===== src/rtl/pipe_hazard_ctrl_pkg.sv =====
// Shared encodings for the miniRV hazard controller: write-back selects,
// forwarding selects, controller states and the register-match rule.
package pipe_pkg;

    localparam int unsigned REG_W = 5;

    localparam logic [2:0] WB_ALU   = 3'd0;
    localparam logic [2:0] WB_DRAM  = 3'd1;
    localparam logic [2:0] WB_PC4   = 3'd2;
    localparam logic [2:0] WB_IMM   = 3'd3;
    localparam logic [2:0] WB_PCIMM = 3'd4;

    localparam logic [1:0] FWD_RF  = 2'b00;
    localparam logic [1:0] FWD_EXM = 2'b01;
    localparam logic [1:0] FWD_WB  = 2'b10;

    typedef enum logic [1:0] {
        ST_RUN        = 2'd0,
        ST_LOAD_STALL = 2'd1,
        ST_MEM_WAIT   = 2'd2
    } hz_state_e;

    // A writer hits a reader when it writes a non-zero register the reader uses.
    function automatic logic reg_match(input logic [REG_W-1:0] rd, input logic rd_we,
                                       input logic [REG_W-1:0] rs, input logic rs_used);
        return (rd != '0) && (rd == rs) && rd_we && rs_used;
    endfunction

endpackage


===== src/rtl/pipe_hazard_ctrl_if.sv =====
// Pipeline-to-hazard-controller signal bundle; master is the pipeline side.
interface pipe_hazard_ctrl_if;

    logic [4:0] id_rs1_i;
    logic [4:0] id_rs2_i;
    logic       id_use_rs1_i;
    logic       id_use_rs2_i;
    logic [4:0] idex_wR_i;
    logic       idex_rf_we_i;
    logic [2:0] idex_wb_sel_i;
    logic [4:0] exm_wR_i;
    logic       exm_rf_we_i;
    logic [2:0] exm_wb_sel_i;
    logic       exm_dram_we_i;
    logic       exm_null_i;
    logic [4:0] wb_wR_i;
    logic       wb_rf_we_i;
    logic       ex_branch_taken_i;
    logic       dram_ready_i;
    logic        pc_stall_o;
    logic        ifid_stall_o;
    logic        idex_stall_o;
    logic        exm_stall_o;
    logic        ifid_flush_o;
    logic        idex_flush_o;
    logic [1:0]  fwd_a_o;
    logic [1:0]  fwd_b_o;
    logic        mem_err_o;
    logic [31:0] stall_cnt_o;

    modport master (
        output id_rs1_i, id_rs2_i, id_use_rs1_i, id_use_rs2_i,
               idex_wR_i, idex_rf_we_i, idex_wb_sel_i,
               exm_wR_i, exm_rf_we_i, exm_wb_sel_i, exm_dram_we_i, exm_null_i,
               wb_wR_i, wb_rf_we_i, ex_branch_taken_i, dram_ready_i,
        input  pc_stall_o, ifid_stall_o, idex_stall_o, exm_stall_o,
               ifid_flush_o, idex_flush_o, fwd_a_o, fwd_b_o, mem_err_o, stall_cnt_o
    );

    modport slave (
        input  id_rs1_i, id_rs2_i, id_use_rs1_i, id_use_rs2_i,
               idex_wR_i, idex_rf_we_i, idex_wb_sel_i,
               exm_wR_i, exm_rf_we_i, exm_wb_sel_i, exm_dram_we_i, exm_null_i,
               wb_wR_i, wb_rf_we_i, ex_branch_taken_i, dram_ready_i,
        output pc_stall_o, ifid_stall_o, idex_stall_o, exm_stall_o,
               ifid_flush_o, idex_flush_o, fwd_a_o, fwd_b_o, mem_err_o, stall_cnt_o
    );

endinterface


===== src/rtl/pipe_hazard_ctrl_fwd_unit.sv =====
// EX operand forwarding select for one source register; EX/DMEM beats DMEM/WB,
// and a load still in EX/DMEM cannot forward (its data is not yet read).
module fwd_unit
    import pipe_pkg::*;
(
    input  logic [REG_W-1:0] rs,
    input  logic             rs_used,
    input  logic [REG_W-1:0] exm_wr,
    input  logic             exm_rf_we,
    input  logic [2:0]       exm_wb_sel,
    input  logic             exm_null,
    input  logic [REG_W-1:0] wb_wr,
    input  logic             wb_rf_we,
    output logic [1:0]       sel_c
);

    always_comb begin
        sel_c = FWD_RF;
        if (reg_match(exm_wr, exm_rf_we, rs, rs_used) && (exm_wb_sel != WB_DRAM) && !exm_null) begin
            sel_c = FWD_EXM;
        end else if (reg_match(wb_wr, wb_rf_we, rs, rs_used)) begin
            sel_c = FWD_WB;
        end
    end

endmodule


===== src/rtl/pipe_hazard_ctrl.sv =====
// Hazard controller for the five-stage miniRV pipeline: memory-wait and
// load-use stalls, branch flushes, EX forwarding selects and a stall counter.
module pipe_hazard_ctrl
    import pipe_pkg::*;
#(
    parameter int unsigned LOAD_USE_BUBBLES = 1,
    parameter int unsigned MEM_TIMEOUT      = 255
) (
    input logic         clk_i,
    input logic         rst_n_i,
    pipe_hazard_ctrl_if.slave hz
);

    localparam int unsigned BCNT_W = 2;
    localparam int unsigned TCNT_W = 8;
    localparam int unsigned SCNT_W = 32;
    localparam logic [BCNT_W-1:0] BUBBLE_RELOAD = BCNT_W'(LOAD_USE_BUBBLES - 1);
    localparam logic [TCNT_W-1:0] TIMEOUT_LIM   = TCNT_W'(MEM_TIMEOUT);

    hz_state_e          state_q, state_d, act_st;
    logic [BCNT_W-1:0]  bcnt_q, bcnt_d;
    logic [TCNT_W-1:0]  tcnt_q, tcnt_d;
    logic               mem_err_q, mem_err_d;
    logic [SCNT_W-1:0]  stall_cnt_q;
    logic               mem_acc, mem_hold, load_use;
    logic               pc_stall, ifid_stall, idex_stall, exm_stall;
    logic               ifid_flush, idex_flush;
    logic [1:0]         fwd_a, fwd_b;

    fwd_unit u_fwd_a (
        .rs(hz.id_rs1_i), .rs_used(hz.id_use_rs1_i),
        .exm_wr(hz.exm_wR_i), .exm_rf_we(hz.exm_rf_we_i), .exm_wb_sel(hz.exm_wb_sel_i),
        .exm_null(hz.exm_null_i), .wb_wr(hz.wb_wR_i), .wb_rf_we(hz.wb_rf_we_i), .sel_c(fwd_a)
    );

    fwd_unit u_fwd_b (
        .rs(hz.id_rs2_i), .rs_used(hz.id_use_rs2_i),
        .exm_wr(hz.exm_wR_i), .exm_rf_we(hz.exm_rf_we_i), .exm_wb_sel(hz.exm_wb_sel_i),
        .exm_null(hz.exm_null_i), .wb_wr(hz.wb_wR_i), .wb_rf_we(hz.wb_rf_we_i), .sel_c(fwd_b)
    );

    assign mem_acc  = !hz.exm_null_i && (hz.exm_dram_we_i || (hz.exm_wb_sel_i == WB_DRAM));
    assign load_use = (hz.idex_wb_sel_i == WB_DRAM) &&
                      (reg_match(hz.idex_wR_i, hz.idex_rf_we_i, hz.id_rs1_i, hz.id_use_rs1_i) ||
                       reg_match(hz.idex_wR_i, hz.idex_rf_we_i, hz.id_rs2_i, hz.id_use_rs2_i));
    assign mem_hold = !hz.dram_ready_i && ((state_q == ST_MEM_WAIT) || mem_acc);
    // On the ready cycle a pre-empted load-use stall picks up where it left off.
    assign act_st   = (state_q == ST_MEM_WAIT) ? ((bcnt_q != '0) ? ST_LOAD_STALL : ST_RUN)
                                               : state_q;

    always_comb begin
        state_d    = state_q;
        bcnt_d     = bcnt_q;
        tcnt_d     = '0;
        mem_err_d  = mem_err_q;
        pc_stall   = 1'b0;
        ifid_stall = 1'b0;
        idex_stall = 1'b0;
        exm_stall  = 1'b0;
        ifid_flush = 1'b0;
        idex_flush = 1'b0;
        if (!rst_n_i) begin
            ifid_flush = 1'b1;
            idex_flush = 1'b1;
        end else if (mem_hold) begin
            pc_stall   = 1'b1;
            ifid_stall = 1'b1;
            idex_stall = 1'b1;
            exm_stall  = 1'b1;
            if (state_q == ST_MEM_WAIT) begin
                tcnt_d = tcnt_q + TCNT_W'(1);
                if (tcnt_d == TIMEOUT_LIM) begin
                    mem_err_d = 1'b1;
                    state_d   = ST_RUN;
                    bcnt_d    = '0;
                    tcnt_d    = '0;
                end
            end else begin
                state_d = ST_MEM_WAIT;
            end
        end else if (hz.ex_branch_taken_i) begin
            ifid_flush = 1'b1;
            idex_flush = 1'b1;
            state_d    = ST_RUN;
            bcnt_d     = '0;
        end else if (act_st == ST_LOAD_STALL) begin
            pc_stall   = 1'b1;
            ifid_stall = 1'b1;
            idex_flush = 1'b1;
            bcnt_d     = bcnt_q - BCNT_W'(1);
            state_d    = (bcnt_d != '0) ? ST_LOAD_STALL : ST_RUN;
        end else if (load_use) begin
            pc_stall   = 1'b1;
            ifid_stall = 1'b1;
            idex_flush = 1'b1;
            bcnt_d     = BUBBLE_RELOAD;
            state_d    = (BUBBLE_RELOAD != '0) ? ST_LOAD_STALL : ST_RUN;
        end else begin
            state_d = ST_RUN;
        end
    end

    always_ff @(posedge clk_i) begin
        if (!rst_n_i) begin
            state_q     <= ST_RUN;
            bcnt_q      <= '0;
            tcnt_q      <= '0;
            mem_err_q   <= 1'b0;
            stall_cnt_q <= '0;
        end else begin
            state_q     <= state_d;
            bcnt_q      <= bcnt_d;
            tcnt_q      <= tcnt_d;
            mem_err_q   <= mem_err_d;
            stall_cnt_q <= stall_cnt_q + SCNT_W'(pc_stall);
        end
    end

    assign hz.pc_stall_o   = pc_stall;
    assign hz.ifid_stall_o = ifid_stall;
    assign hz.idex_stall_o = idex_stall;
    assign hz.exm_stall_o  = exm_stall;
    assign hz.ifid_flush_o = ifid_flush;
    assign hz.idex_flush_o = idex_flush;
    assign hz.fwd_a_o      = rst_n_i ? fwd_a : FWD_RF;
    assign hz.fwd_b_o      = rst_n_i ? fwd_b : FWD_RF;
    assign hz.mem_err_o    = mem_err_q;
    assign hz.stall_cnt_o  = stall_cnt_q;

endmodule


===== src/flat_wrapper.sv =====
// flat-port wrapper written by rule: the top's interface ports become plain ports
module pipe_hazard_ctrl_flat import pipe_pkg::*;
#(
    parameter int unsigned LOAD_USE_BUBBLES = 1,
    parameter int unsigned MEM_TIMEOUT      = 255
)
  (clk_i, rst_n_i, hz_id_rs1_i, hz_id_rs2_i, hz_id_use_rs1_i, hz_id_use_rs2_i, hz_idex_wR_i, hz_idex_rf_we_i, hz_idex_wb_sel_i, hz_exm_wR_i, hz_exm_rf_we_i, hz_exm_wb_sel_i, hz_exm_dram_we_i, hz_exm_null_i, hz_wb_wR_i, hz_wb_rf_we_i, hz_ex_branch_taken_i, hz_dram_ready_i, hz_pc_stall_o, hz_ifid_stall_o, hz_idex_stall_o, hz_exm_stall_o, hz_ifid_flush_o, hz_idex_flush_o, hz_fwd_a_o, hz_fwd_b_o, hz_mem_err_o, hz_stall_cnt_o);
  pipe_hazard_ctrl_if hz_i ();
  input logic clk_i;
  input logic rst_n_i;
  input wire logic [$bits(hz_i.id_rs1_i)-1:0] hz_id_rs1_i;
  input wire logic [$bits(hz_i.id_rs2_i)-1:0] hz_id_rs2_i;
  input wire logic [$bits(hz_i.id_use_rs1_i)-1:0] hz_id_use_rs1_i;
  input wire logic [$bits(hz_i.id_use_rs2_i)-1:0] hz_id_use_rs2_i;
  input wire logic [$bits(hz_i.idex_wR_i)-1:0] hz_idex_wR_i;
  input wire logic [$bits(hz_i.idex_rf_we_i)-1:0] hz_idex_rf_we_i;
  input wire logic [$bits(hz_i.idex_wb_sel_i)-1:0] hz_idex_wb_sel_i;
  input wire logic [$bits(hz_i.exm_wR_i)-1:0] hz_exm_wR_i;
  input wire logic [$bits(hz_i.exm_rf_we_i)-1:0] hz_exm_rf_we_i;
  input wire logic [$bits(hz_i.exm_wb_sel_i)-1:0] hz_exm_wb_sel_i;
  input wire logic [$bits(hz_i.exm_dram_we_i)-1:0] hz_exm_dram_we_i;
  input wire logic [$bits(hz_i.exm_null_i)-1:0] hz_exm_null_i;
  input wire logic [$bits(hz_i.wb_wR_i)-1:0] hz_wb_wR_i;
  input wire logic [$bits(hz_i.wb_rf_we_i)-1:0] hz_wb_rf_we_i;
  input wire logic [$bits(hz_i.ex_branch_taken_i)-1:0] hz_ex_branch_taken_i;
  input wire logic [$bits(hz_i.dram_ready_i)-1:0] hz_dram_ready_i;
  output wire logic [$bits(hz_i.pc_stall_o)-1:0] hz_pc_stall_o;
  output wire logic [$bits(hz_i.ifid_stall_o)-1:0] hz_ifid_stall_o;
  output wire logic [$bits(hz_i.idex_stall_o)-1:0] hz_idex_stall_o;
  output wire logic [$bits(hz_i.exm_stall_o)-1:0] hz_exm_stall_o;
  output wire logic [$bits(hz_i.ifid_flush_o)-1:0] hz_ifid_flush_o;
  output wire logic [$bits(hz_i.idex_flush_o)-1:0] hz_idex_flush_o;
  output wire logic [$bits(hz_i.fwd_a_o)-1:0] hz_fwd_a_o;
  output wire logic [$bits(hz_i.fwd_b_o)-1:0] hz_fwd_b_o;
  output wire logic [$bits(hz_i.mem_err_o)-1:0] hz_mem_err_o;
  output wire logic [$bits(hz_i.stall_cnt_o)-1:0] hz_stall_cnt_o;
  assign hz_i.id_rs1_i = hz_id_rs1_i;
  assign hz_i.id_rs2_i = hz_id_rs2_i;
  assign hz_i.id_use_rs1_i = hz_id_use_rs1_i;
  assign hz_i.id_use_rs2_i = hz_id_use_rs2_i;
  assign hz_i.idex_wR_i = hz_idex_wR_i;
  assign hz_i.idex_rf_we_i = hz_idex_rf_we_i;
  assign hz_i.idex_wb_sel_i = hz_idex_wb_sel_i;
  assign hz_i.exm_wR_i = hz_exm_wR_i;
  assign hz_i.exm_rf_we_i = hz_exm_rf_we_i;
  assign hz_i.exm_wb_sel_i = hz_exm_wb_sel_i;
  assign hz_i.exm_dram_we_i = hz_exm_dram_we_i;
  assign hz_i.exm_null_i = hz_exm_null_i;
  assign hz_i.wb_wR_i = hz_wb_wR_i;
  assign hz_i.wb_rf_we_i = hz_wb_rf_we_i;
  assign hz_i.ex_branch_taken_i = hz_ex_branch_taken_i;
  assign hz_i.dram_ready_i = hz_dram_ready_i;
  assign hz_pc_stall_o = hz_i.pc_stall_o;
  assign hz_ifid_stall_o = hz_i.ifid_stall_o;
  assign hz_idex_stall_o = hz_i.idex_stall_o;
  assign hz_exm_stall_o = hz_i.exm_stall_o;
  assign hz_ifid_flush_o = hz_i.ifid_flush_o;
  assign hz_idex_flush_o = hz_i.idex_flush_o;
  assign hz_fwd_a_o = hz_i.fwd_a_o;
  assign hz_fwd_b_o = hz_i.fwd_b_o;
  assign hz_mem_err_o = hz_i.mem_err_o;
  assign hz_stall_cnt_o = hz_i.stall_cnt_o;
  pipe_hazard_ctrl #(.LOAD_USE_BUBBLES(LOAD_USE_BUBBLES), .MEM_TIMEOUT(MEM_TIMEOUT)) u_core (.clk_i(clk_i), .rst_n_i(rst_n_i), .hz(hz_i));
endmodule

===== config.mk =====
export PLATFORM = asap7
export DESIGN_NAME = pipe_hazard_ctrl_flat
export DESIGN_NICKNAME = d
export VERILOG_FILES = /design/src/rtl/pipe_hazard_ctrl_pkg.sv /design/src/rtl/pipe_hazard_ctrl_if.sv /design/src/rtl/pipe_hazard_ctrl_fwd_unit.sv /design/src/rtl/pipe_hazard_ctrl.sv /design/src/flat_wrapper.sv
export SDC_FILE = /design/constraint.sdc
export NUM_CORES = 1
export LEC_CHECK = 0
export BUFFER_PORTS_ARGS = -buffer_cell BUFx2_ASAP7_75t_R
export CAP_MARGIN = 20
export CELL_PAD_IN_SITES_DETAIL_PLACEMENT = 0
export CELL_PAD_IN_SITES_GLOBAL_PLACEMENT = 1
export CORE_ASPECT_RATIO = 0.75
export CORE_MARGIN = 3
export CORE_UTILIZATION = 46
export CORNER = WC
export DETAILED_ROUTE_END_ITERATION = 12
export PLACE_DENSITY_LB_ADDON = 0.1
export SYNTH_ARGS = -nofsm -noshare
export SYNTH_HDL_FRONTEND = slang
export SYNTH_HIERARCHICAL = 1
export SYNTH_MINIMUM_KEEP_SIZE = 0
export SYNTH_SLANG_ARGS = --single-unit

===== constraint.sdc =====
# times in ps, capacitances in fF
create_clock -name clk_i -period 880 [get_ports clk_i]
set_input_delay 88 -clock clk_i [delete_from_list [all_inputs] [get_ports clk_i]]
set_output_delay 88 -clock clk_i [all_outputs]
set_load 0.5 [all_outputs]

==> impl_metrics.env, run 1 <==
export IMPL_path_class="reg -> out"
export IMPL_period_share_pct=66.8
export IMPL_finalWirelength_mm=1.11
export IMPL_critical_path_arrival_ps=500
export IMPL_grt_pass1_vias=3154
export IMPL_fmax_ghz=1.70
export IMPL_ir_drop_mv=0.593
export IMPL_endpoint_kind="output pin"
export IMPL_layout_cells_non_filler=516
export IMPL_tns_ps=0
export IMPL_die_area_um2=256
export IMPL_dp_cells=508
export IMPL_dr_pass1_iters=4
export IMPL_hp_class="in -> reg"
export IMPL_row_count=31
export IMPL_hpwlAfterDp_um=929
export IMPL_grt_ovfl_total=0
export IMPL_cts_made_buffers=5
export IMPL_yosys_register_bits=45
export IMPL_relSlewSlack_pct=31.7
export IMPL_synth_cell_type_count=31
export IMPL_root_buffer="BUFx4"
export IMPL_worst_slew_pin_slew_ps=219
export IMPL_grt_pass1_wl_mm=1.69
export IMPL_die_x_um=17.5
export IMPL_cts_max_path_buffers=2
export IMPL_worst_slack_ps=292
export IMPL_grt_start_max_net_pins=39
export IMPL_boundaryPins=85
export IMPL_setup_viol=0
export IMPL_synth_area_per_cell_um2=0.122
export IMPL_skew_ps=5.06
export IMPL_start_util_pct=47.5
export IMPL_slew_violations=0
export IMPL_cts_setup_buffers=0
export IMPL_min_period_ps=588
export IMPL_drive_gt1_share_pct=43.4
export IMPL_h_tree_depth=2
export IMPL_syn_area_um2=45.5
export IMPL_grtUsageTotal_pct=5.21
export IMPL_vias_per_cell=6.61
export IMPL_syn2layout_area_growth_pct=17.8
export IMPL_clk_latency_ps=84
export IMPL_worstPathMaxFanout=17
export IMPL_drc=0
export IMPL_clock_sinks=45
export IMPL_synthFlopType="DFFHQNx1"
export IMPL_die_y_um=14.6
export IMPL_core_area_um2=95.8
export IMPL_seq_area_frac_synth_pct=28.8
export IMPL_final_antenna_net_count=0
export IMPL_rsz0062_at_grt="false"
export IMPL_cts_tree="built"
export IMPL_place_ws_ps=331
export IMPL_portBuffers=84
export IMPL_syn_nets=414
export IMPL_hold_buffers=0
export IMPL_post_cts_resized=0
export IMPL_syn_inst=372
export IMPL_clk_pin_slew_ps=41
export IMPL_powerDensity_mw_per_mm2=1730
export IMPL_gp_congestion=0.537
export IMPL_antenna_cells=0
export IMPL_critPathRequiredTime_ps=792
export IMPL_drt_iter0_drc=87
export IMPL_dr_total_vias=3413
export IMPL_cap_violations=0
export IMPL_routedWlPerCell_um=2.16
export IMPL_power_leakage_uw=0.737
export IMPL_hold_viol_final=0
export IMPL_nets=495
export IMPL_status="finished clean"
export IMPL_cp_start_kind="register"
export IMPL_yosysWarnings=35
export IMPL_async_flop_share_pct=0
-- cell type report --
class,instances,area [um^2]
fillers,547,42.2
multi-input cells,257,29.0
flip-flops and latches,45,13.1
repair buffers,85,6.20
inverters,59,2.58
well taps,62,1.81
clock buffers,7,0.831
clock inverters,1,0.102
-- sequential cells by signal, summed over array words and instances, names as in the netlist --
| signal | cells |
|---|---|
| u_core/bcnt_q | 2 |
| u_core/hz.mem_err_o | 1 |
| u_core/hz.stall_cnt_o | 32 |
| u_core/state_q | 2 |
| u_core/tcnt_q | 8 |
-- cell usage after synthesis, drive strengths merged (11+ instances only) --
| cell type | n | area, um^2 |
|---|---|---|
| OR2 | 11 | 0.962 |
| NOR2 | 11 | 0.962 |
| XNOR2 | 36 | 5.85 |
| OAI21 | 11 | 1.28 |
| AND3 | 24 | 2.10 |
| BUF | 11 | 0.846 |
| INV | 59 | 2.58 |
| OR4 | 22 | 2.29 |
| AND2 | 35 | 3.70 |
| DFFHQN | 45 | 13.1 |
| AND4 | 17 | 1.74 |
| OR3 | 24 | 2.10 |
-- power breakdown --
| part | switching (uW) | internal, uW |
|---|---|---|
| clock network | 16.3 | 14.0 |
| logic | 6.68 | 7.52 |
| registers | 0.0896 | 47.5 |
-- critical path: stages (launching register included) --
cell and delay [ps]:
DFFHQNx1 103, INVx1 26, OA21x2 47, NOR3x1 54, AO211x2 100, AND2x4 52, BUFx2 29
-- stage by stage --
stage	area [um^2]	utilization, %	power [uW]	hold WS, ps
after floorplan	45.5	-	59.1	76.3
after global placement	52.7	55.0	64.6	78.8
after detailed placement	52.7	55.0	64.6	79.7
after CTS	53.6	56.0	93.5	34.1
after global routing	53.6	56.0	95.6	31.9
final	53.6	56.0	92.8	37.9
-- final timing paths --
check | cells past startpoint | endpoint | start | slack [ps]
min reg2reg | 1 | u_core/hz.mem_err_o$_SDFFE_PN0P_ | u_core/hz.mem_err_o$_SDFFE_PN0P_ | 79
max reg2reg | 6 | u_core/hz.stall_cnt_o[30]$_SDFF_PN0_ | u_core/hz.stall_cnt_o[10]$_SDFF_PN0_ | 354
max | 6 | hz_ifid_stall_o | u_core/state_q[0]$_SDFFE_PN0P_ | 292
min | 2 | u_core/hz.stall_cnt_o[1]$_SDFF_PN0_ | rst_n_i | 38
-- metal layers --
metal	track usage, %	wire [um]	vias up	part of all wire, %
M7	0	0	-	0
M6	0	0	0	0
M5	3.90	135	0	12
M4	2.60	121	61	11
M3	7.93	402	198	36
M2	11.5	452	1747	41
M1	-	-	1407	-
-- kinds of logic after synthesis --
logic type | share of synthesized area (%)
AND/OR/NAND/NOR | 35.9
buffers and inverters | 7.52
XOR/XNOR | 16.4
AO/OA/AOI/OAI | 11.4
flip-flops | 28.8
-- cell usage in the layout (no fill, tap or decap), drive strengths merged, types with 3 or more instances in the layout --
| cell type | n |
|---|---|
| BUF | 92 |
| NAND2 | 10 |
| OR4 | 22 |
| AND5 | 5 |
| XNOR2 | 36 |
| AO21 | 9 |
| DFFHQN | 45 |
| AND4 | 17 |
| OAI21 | 11 |
| OR5 | 3 |
| XOR2 | 10 |
| OA211 | 3 |
| OA21 | 9 |
| OR2 | 11 |
| AND3 | 24 |
| AND2 | 35 |
| NOR2 | 11 |
| OR3 | 24 |
| AOI21 | 8 |
| INV | 60 |
Power figures use the tool's default switching activity.
==> run 2, diff against run 1 <==
--- a/config.mk
+++ b/config.mk
@@ -11,7 +11,7 @@
 export CELL_PAD_IN_SITES_GLOBAL_PLACEMENT = 1
 export CORE_ASPECT_RATIO = 0.75
 export CORE_MARGIN = 3
-export CORE_UTILIZATION = 46
+export CORE_UTILIZATION = 38
 export CORNER = WC
 export DETAILED_ROUTE_END_ITERATION = 12
 export PLACE_DENSITY_LB_ADDON = 0.1
==> constraint.sdc (replaced) <==
# times in ps, capacitances in fF
create_clock -name clk_i -period 510 [get_ports clk_i]
set_input_delay 51 -clock clk_i [delete_from_list [all_inputs] [get_ports clk_i]]
set_output_delay 51 -clock clk_i [all_outputs]
set_load 0.5 [all_outputs]
==> impl_metrics.env, run 2 (synthesized netlist as in run 1, its figures left out) <==
export IMPL_worst_slack_ps=23.8
export IMPL_drc=0
export IMPL_clk_latency_ps=84
export IMPL_switching_share_pct=23.3
export IMPL_power_leakage_uw=0.798
export IMPL_finalWirelength_mm=1.19
export IMPL_p_seq_share_pct=48.8
export IMPL_status="finished clean"
export IMPL_setup_viol=0
export IMPL_largest_reg_flops=32
export IMPL_root_buffer="BUFx4"
export IMPL_path_class="reg -> reg"
export IMPL_die_y_um=15.5
export IMPL_dr_total_vias=3536
export IMPL_layout_common_cells="BUFx2 (119), INVx1 (59), DFFHQNx1 (45)"
export IMPL_netSwitchingPower_uw=39.1
export IMPL_tns_ps=0
export IMPL_p_clk_share_pct=35.2
export IMPL_fin_hold_ws_ps=17.0
export IMPL_cp_start_kind="register"
export IMPL_layout_commonest_cell="BUFx2"
export IMPL_fmax_ghz=2.06
export IMPL_clock_sinks=45
export IMPL_place_ws_ps=7.24
export IMPL_clk_pin_slew_ps=39
export IMPL_cts_max_path_buffers=2
export IMPL_fillers=665
export IMPL_routedWlPerCell_um=2.14
export IMPL_core_area_um2=116
export IMPL_critPathRequiredTime_ps=593
export IMPL_vias_per_cell=6.34
export IMPL_final_antenna_net_count=0
export IMPL_endpoint_kind="register"
export IMPL_ir_drop_mv=1.87
export IMPL_period_share_pct=95.3
export IMPL_gp_congestion=0.547
export IMPL_portBuffers=84
export IMPL_grt_pass1_vias=3380
export IMPL_hpwlAfterDp_um=986
export IMPL_wl_m2_um=510
export IMPL_cap_violations=0
export IMPL_grt_pass1_wl_mm=1.80
export IMPL_skew_ps=6.14
export IMPL_nets=531
export IMPL_boundaryPins=85
export IMPL_critical_path_arrival_ps=570
export IMPL_drive_gt1_share_pct=47.6
export IMPL_die_x_um=18.6
export IMPL_worst_slew_pin_slew_ps=170
export IMPL_die_area_um2=289
export IMPL_grt_ovfl_total=0
export IMPL_syn2layout_area_growth_pct=24.5
export IMPL_cts_tree="built"
export IMPL_grtUsageTotal_pct=4.91
export IMPL_dr_pass1_iters=3
export IMPL_grt_start_max_net_pins=44
export IMPL_worstPathMaxFanout=7
export IMPL_relSlewSlack_pct=47.0
export IMPL_row_count=34
export IMPL_fin_area_um2=56.7
export IMPL_post_cts_resized=0
export IMPL_rsz0062_at_grt="false"
export IMPL_hp_class="in -> reg"
export IMPL_powerDensity_mw_per_mm2=2970
export IMPL_p_int_uw=128
export IMPL_antenna_cells=0
export IMPL_wl_m3_um=452
export IMPL_slew_violations=0
export IMPL_multi_input_area_um2=29.0
export IMPL_seqCellArea_um2=13.1
export IMPL_p_comb_share_pct=15.9
export IMPL_min_period_ps=486
export IMPL_drt_iter0_drc=72
export IMPL_wl_m4_um=107
export IMPL_h_tree_depth=2
export IMPL_placed_area_um2=55.4
export IMPL_start_util_pct=39.4
export IMPL_cts_made_buffers=5
export IMPL_hold_viol_final=0
==> run 2: power groups by stage <==
stage / logic (uW) / registers [uW] / clock network [uW]
2_1_floorplan: 15.8 / 85.7 / 0
3_3_place_gp: 26.3 / 85.7 / 0
3_5_place_dp: 26.5 / 85.7 / 0
4_1_cts: 27.0 / 82.2 / 60.5
5_1_grt: 28.1 / 82.1 / 63.0
6_report: 26.8 / 82.2 / 59.3
==> run 2: worst paths after layout <==
| kind | start | end | slack [ps] | depth (start not counted) |
|---|---|---|---|---|
| max | u_core/hz.stall_cnt_o[9]$_SDFF_PN0_ | u_core/hz.stall_cnt_o[21]$_SDFF_PN0_ | 24 | 7 |
| min | hz_dram_ready_i | u_core/hz.mem_err_o$_SDFFE_PN0P_ | 17 | 3 |
| max reg2reg | u_core/hz.stall_cnt_o[9]$_SDFF_PN0_ | u_core/hz.stall_cnt_o[21]$_SDFF_PN0_ | 24 | 7 |
| min reg2reg | u_core/hz.mem_err_o$_SDFFE_PN0P_ | u_core/hz.mem_err_o$_SDFFE_PN0P_ | 81 | 1 |
==> run 2: final cells by class <==
type / instances / share of cell area, %
inverters: 59 / 4.55
flip-flops and latches: 45 / 23.1
well taps: 68 / 3.50
multi-input cells: 257 / 51.1
clock buffers: 8 / 1.93
repair buffers: 121 / 15.8
==> run 2: what timing repair did <==
item | in CTS | in global routing
setup buffers | 2 | 0
endpoints found under the setup margin | 2 | 0
hold buffers | 0 | 0
==> run 2: metrics by stage <==
stage | util, % | power (uW) | instances
after floorplan | - | 102 | 372
after global placement | 47.9 | 112 | 548
after detailed placement | 47.9 | 112 | 548
after CTS | 49.1 | 170 | 558
after global routing | 49.1 | 173 | 558
final | 49.1 | 168 | 558
==> run 2: per-layer routing <==
metal / global-route usage, % / share of wire, %
M7: 0 / 0
M6: 0 / 0
M5: 3.21 / 10
M4: 2.24 / 9.0
M3: 7.80 / 38
M2: 11.1 / 43
==> run 2: critical path: stages (launching register included) <==
cell and delay [ps]:
DFFHQNx1 87, OR3x1 68, OR4x1 69, INVx1 26, AND4x1 79, AND5x1 73, XNOR2x2 55, AND2x2 29
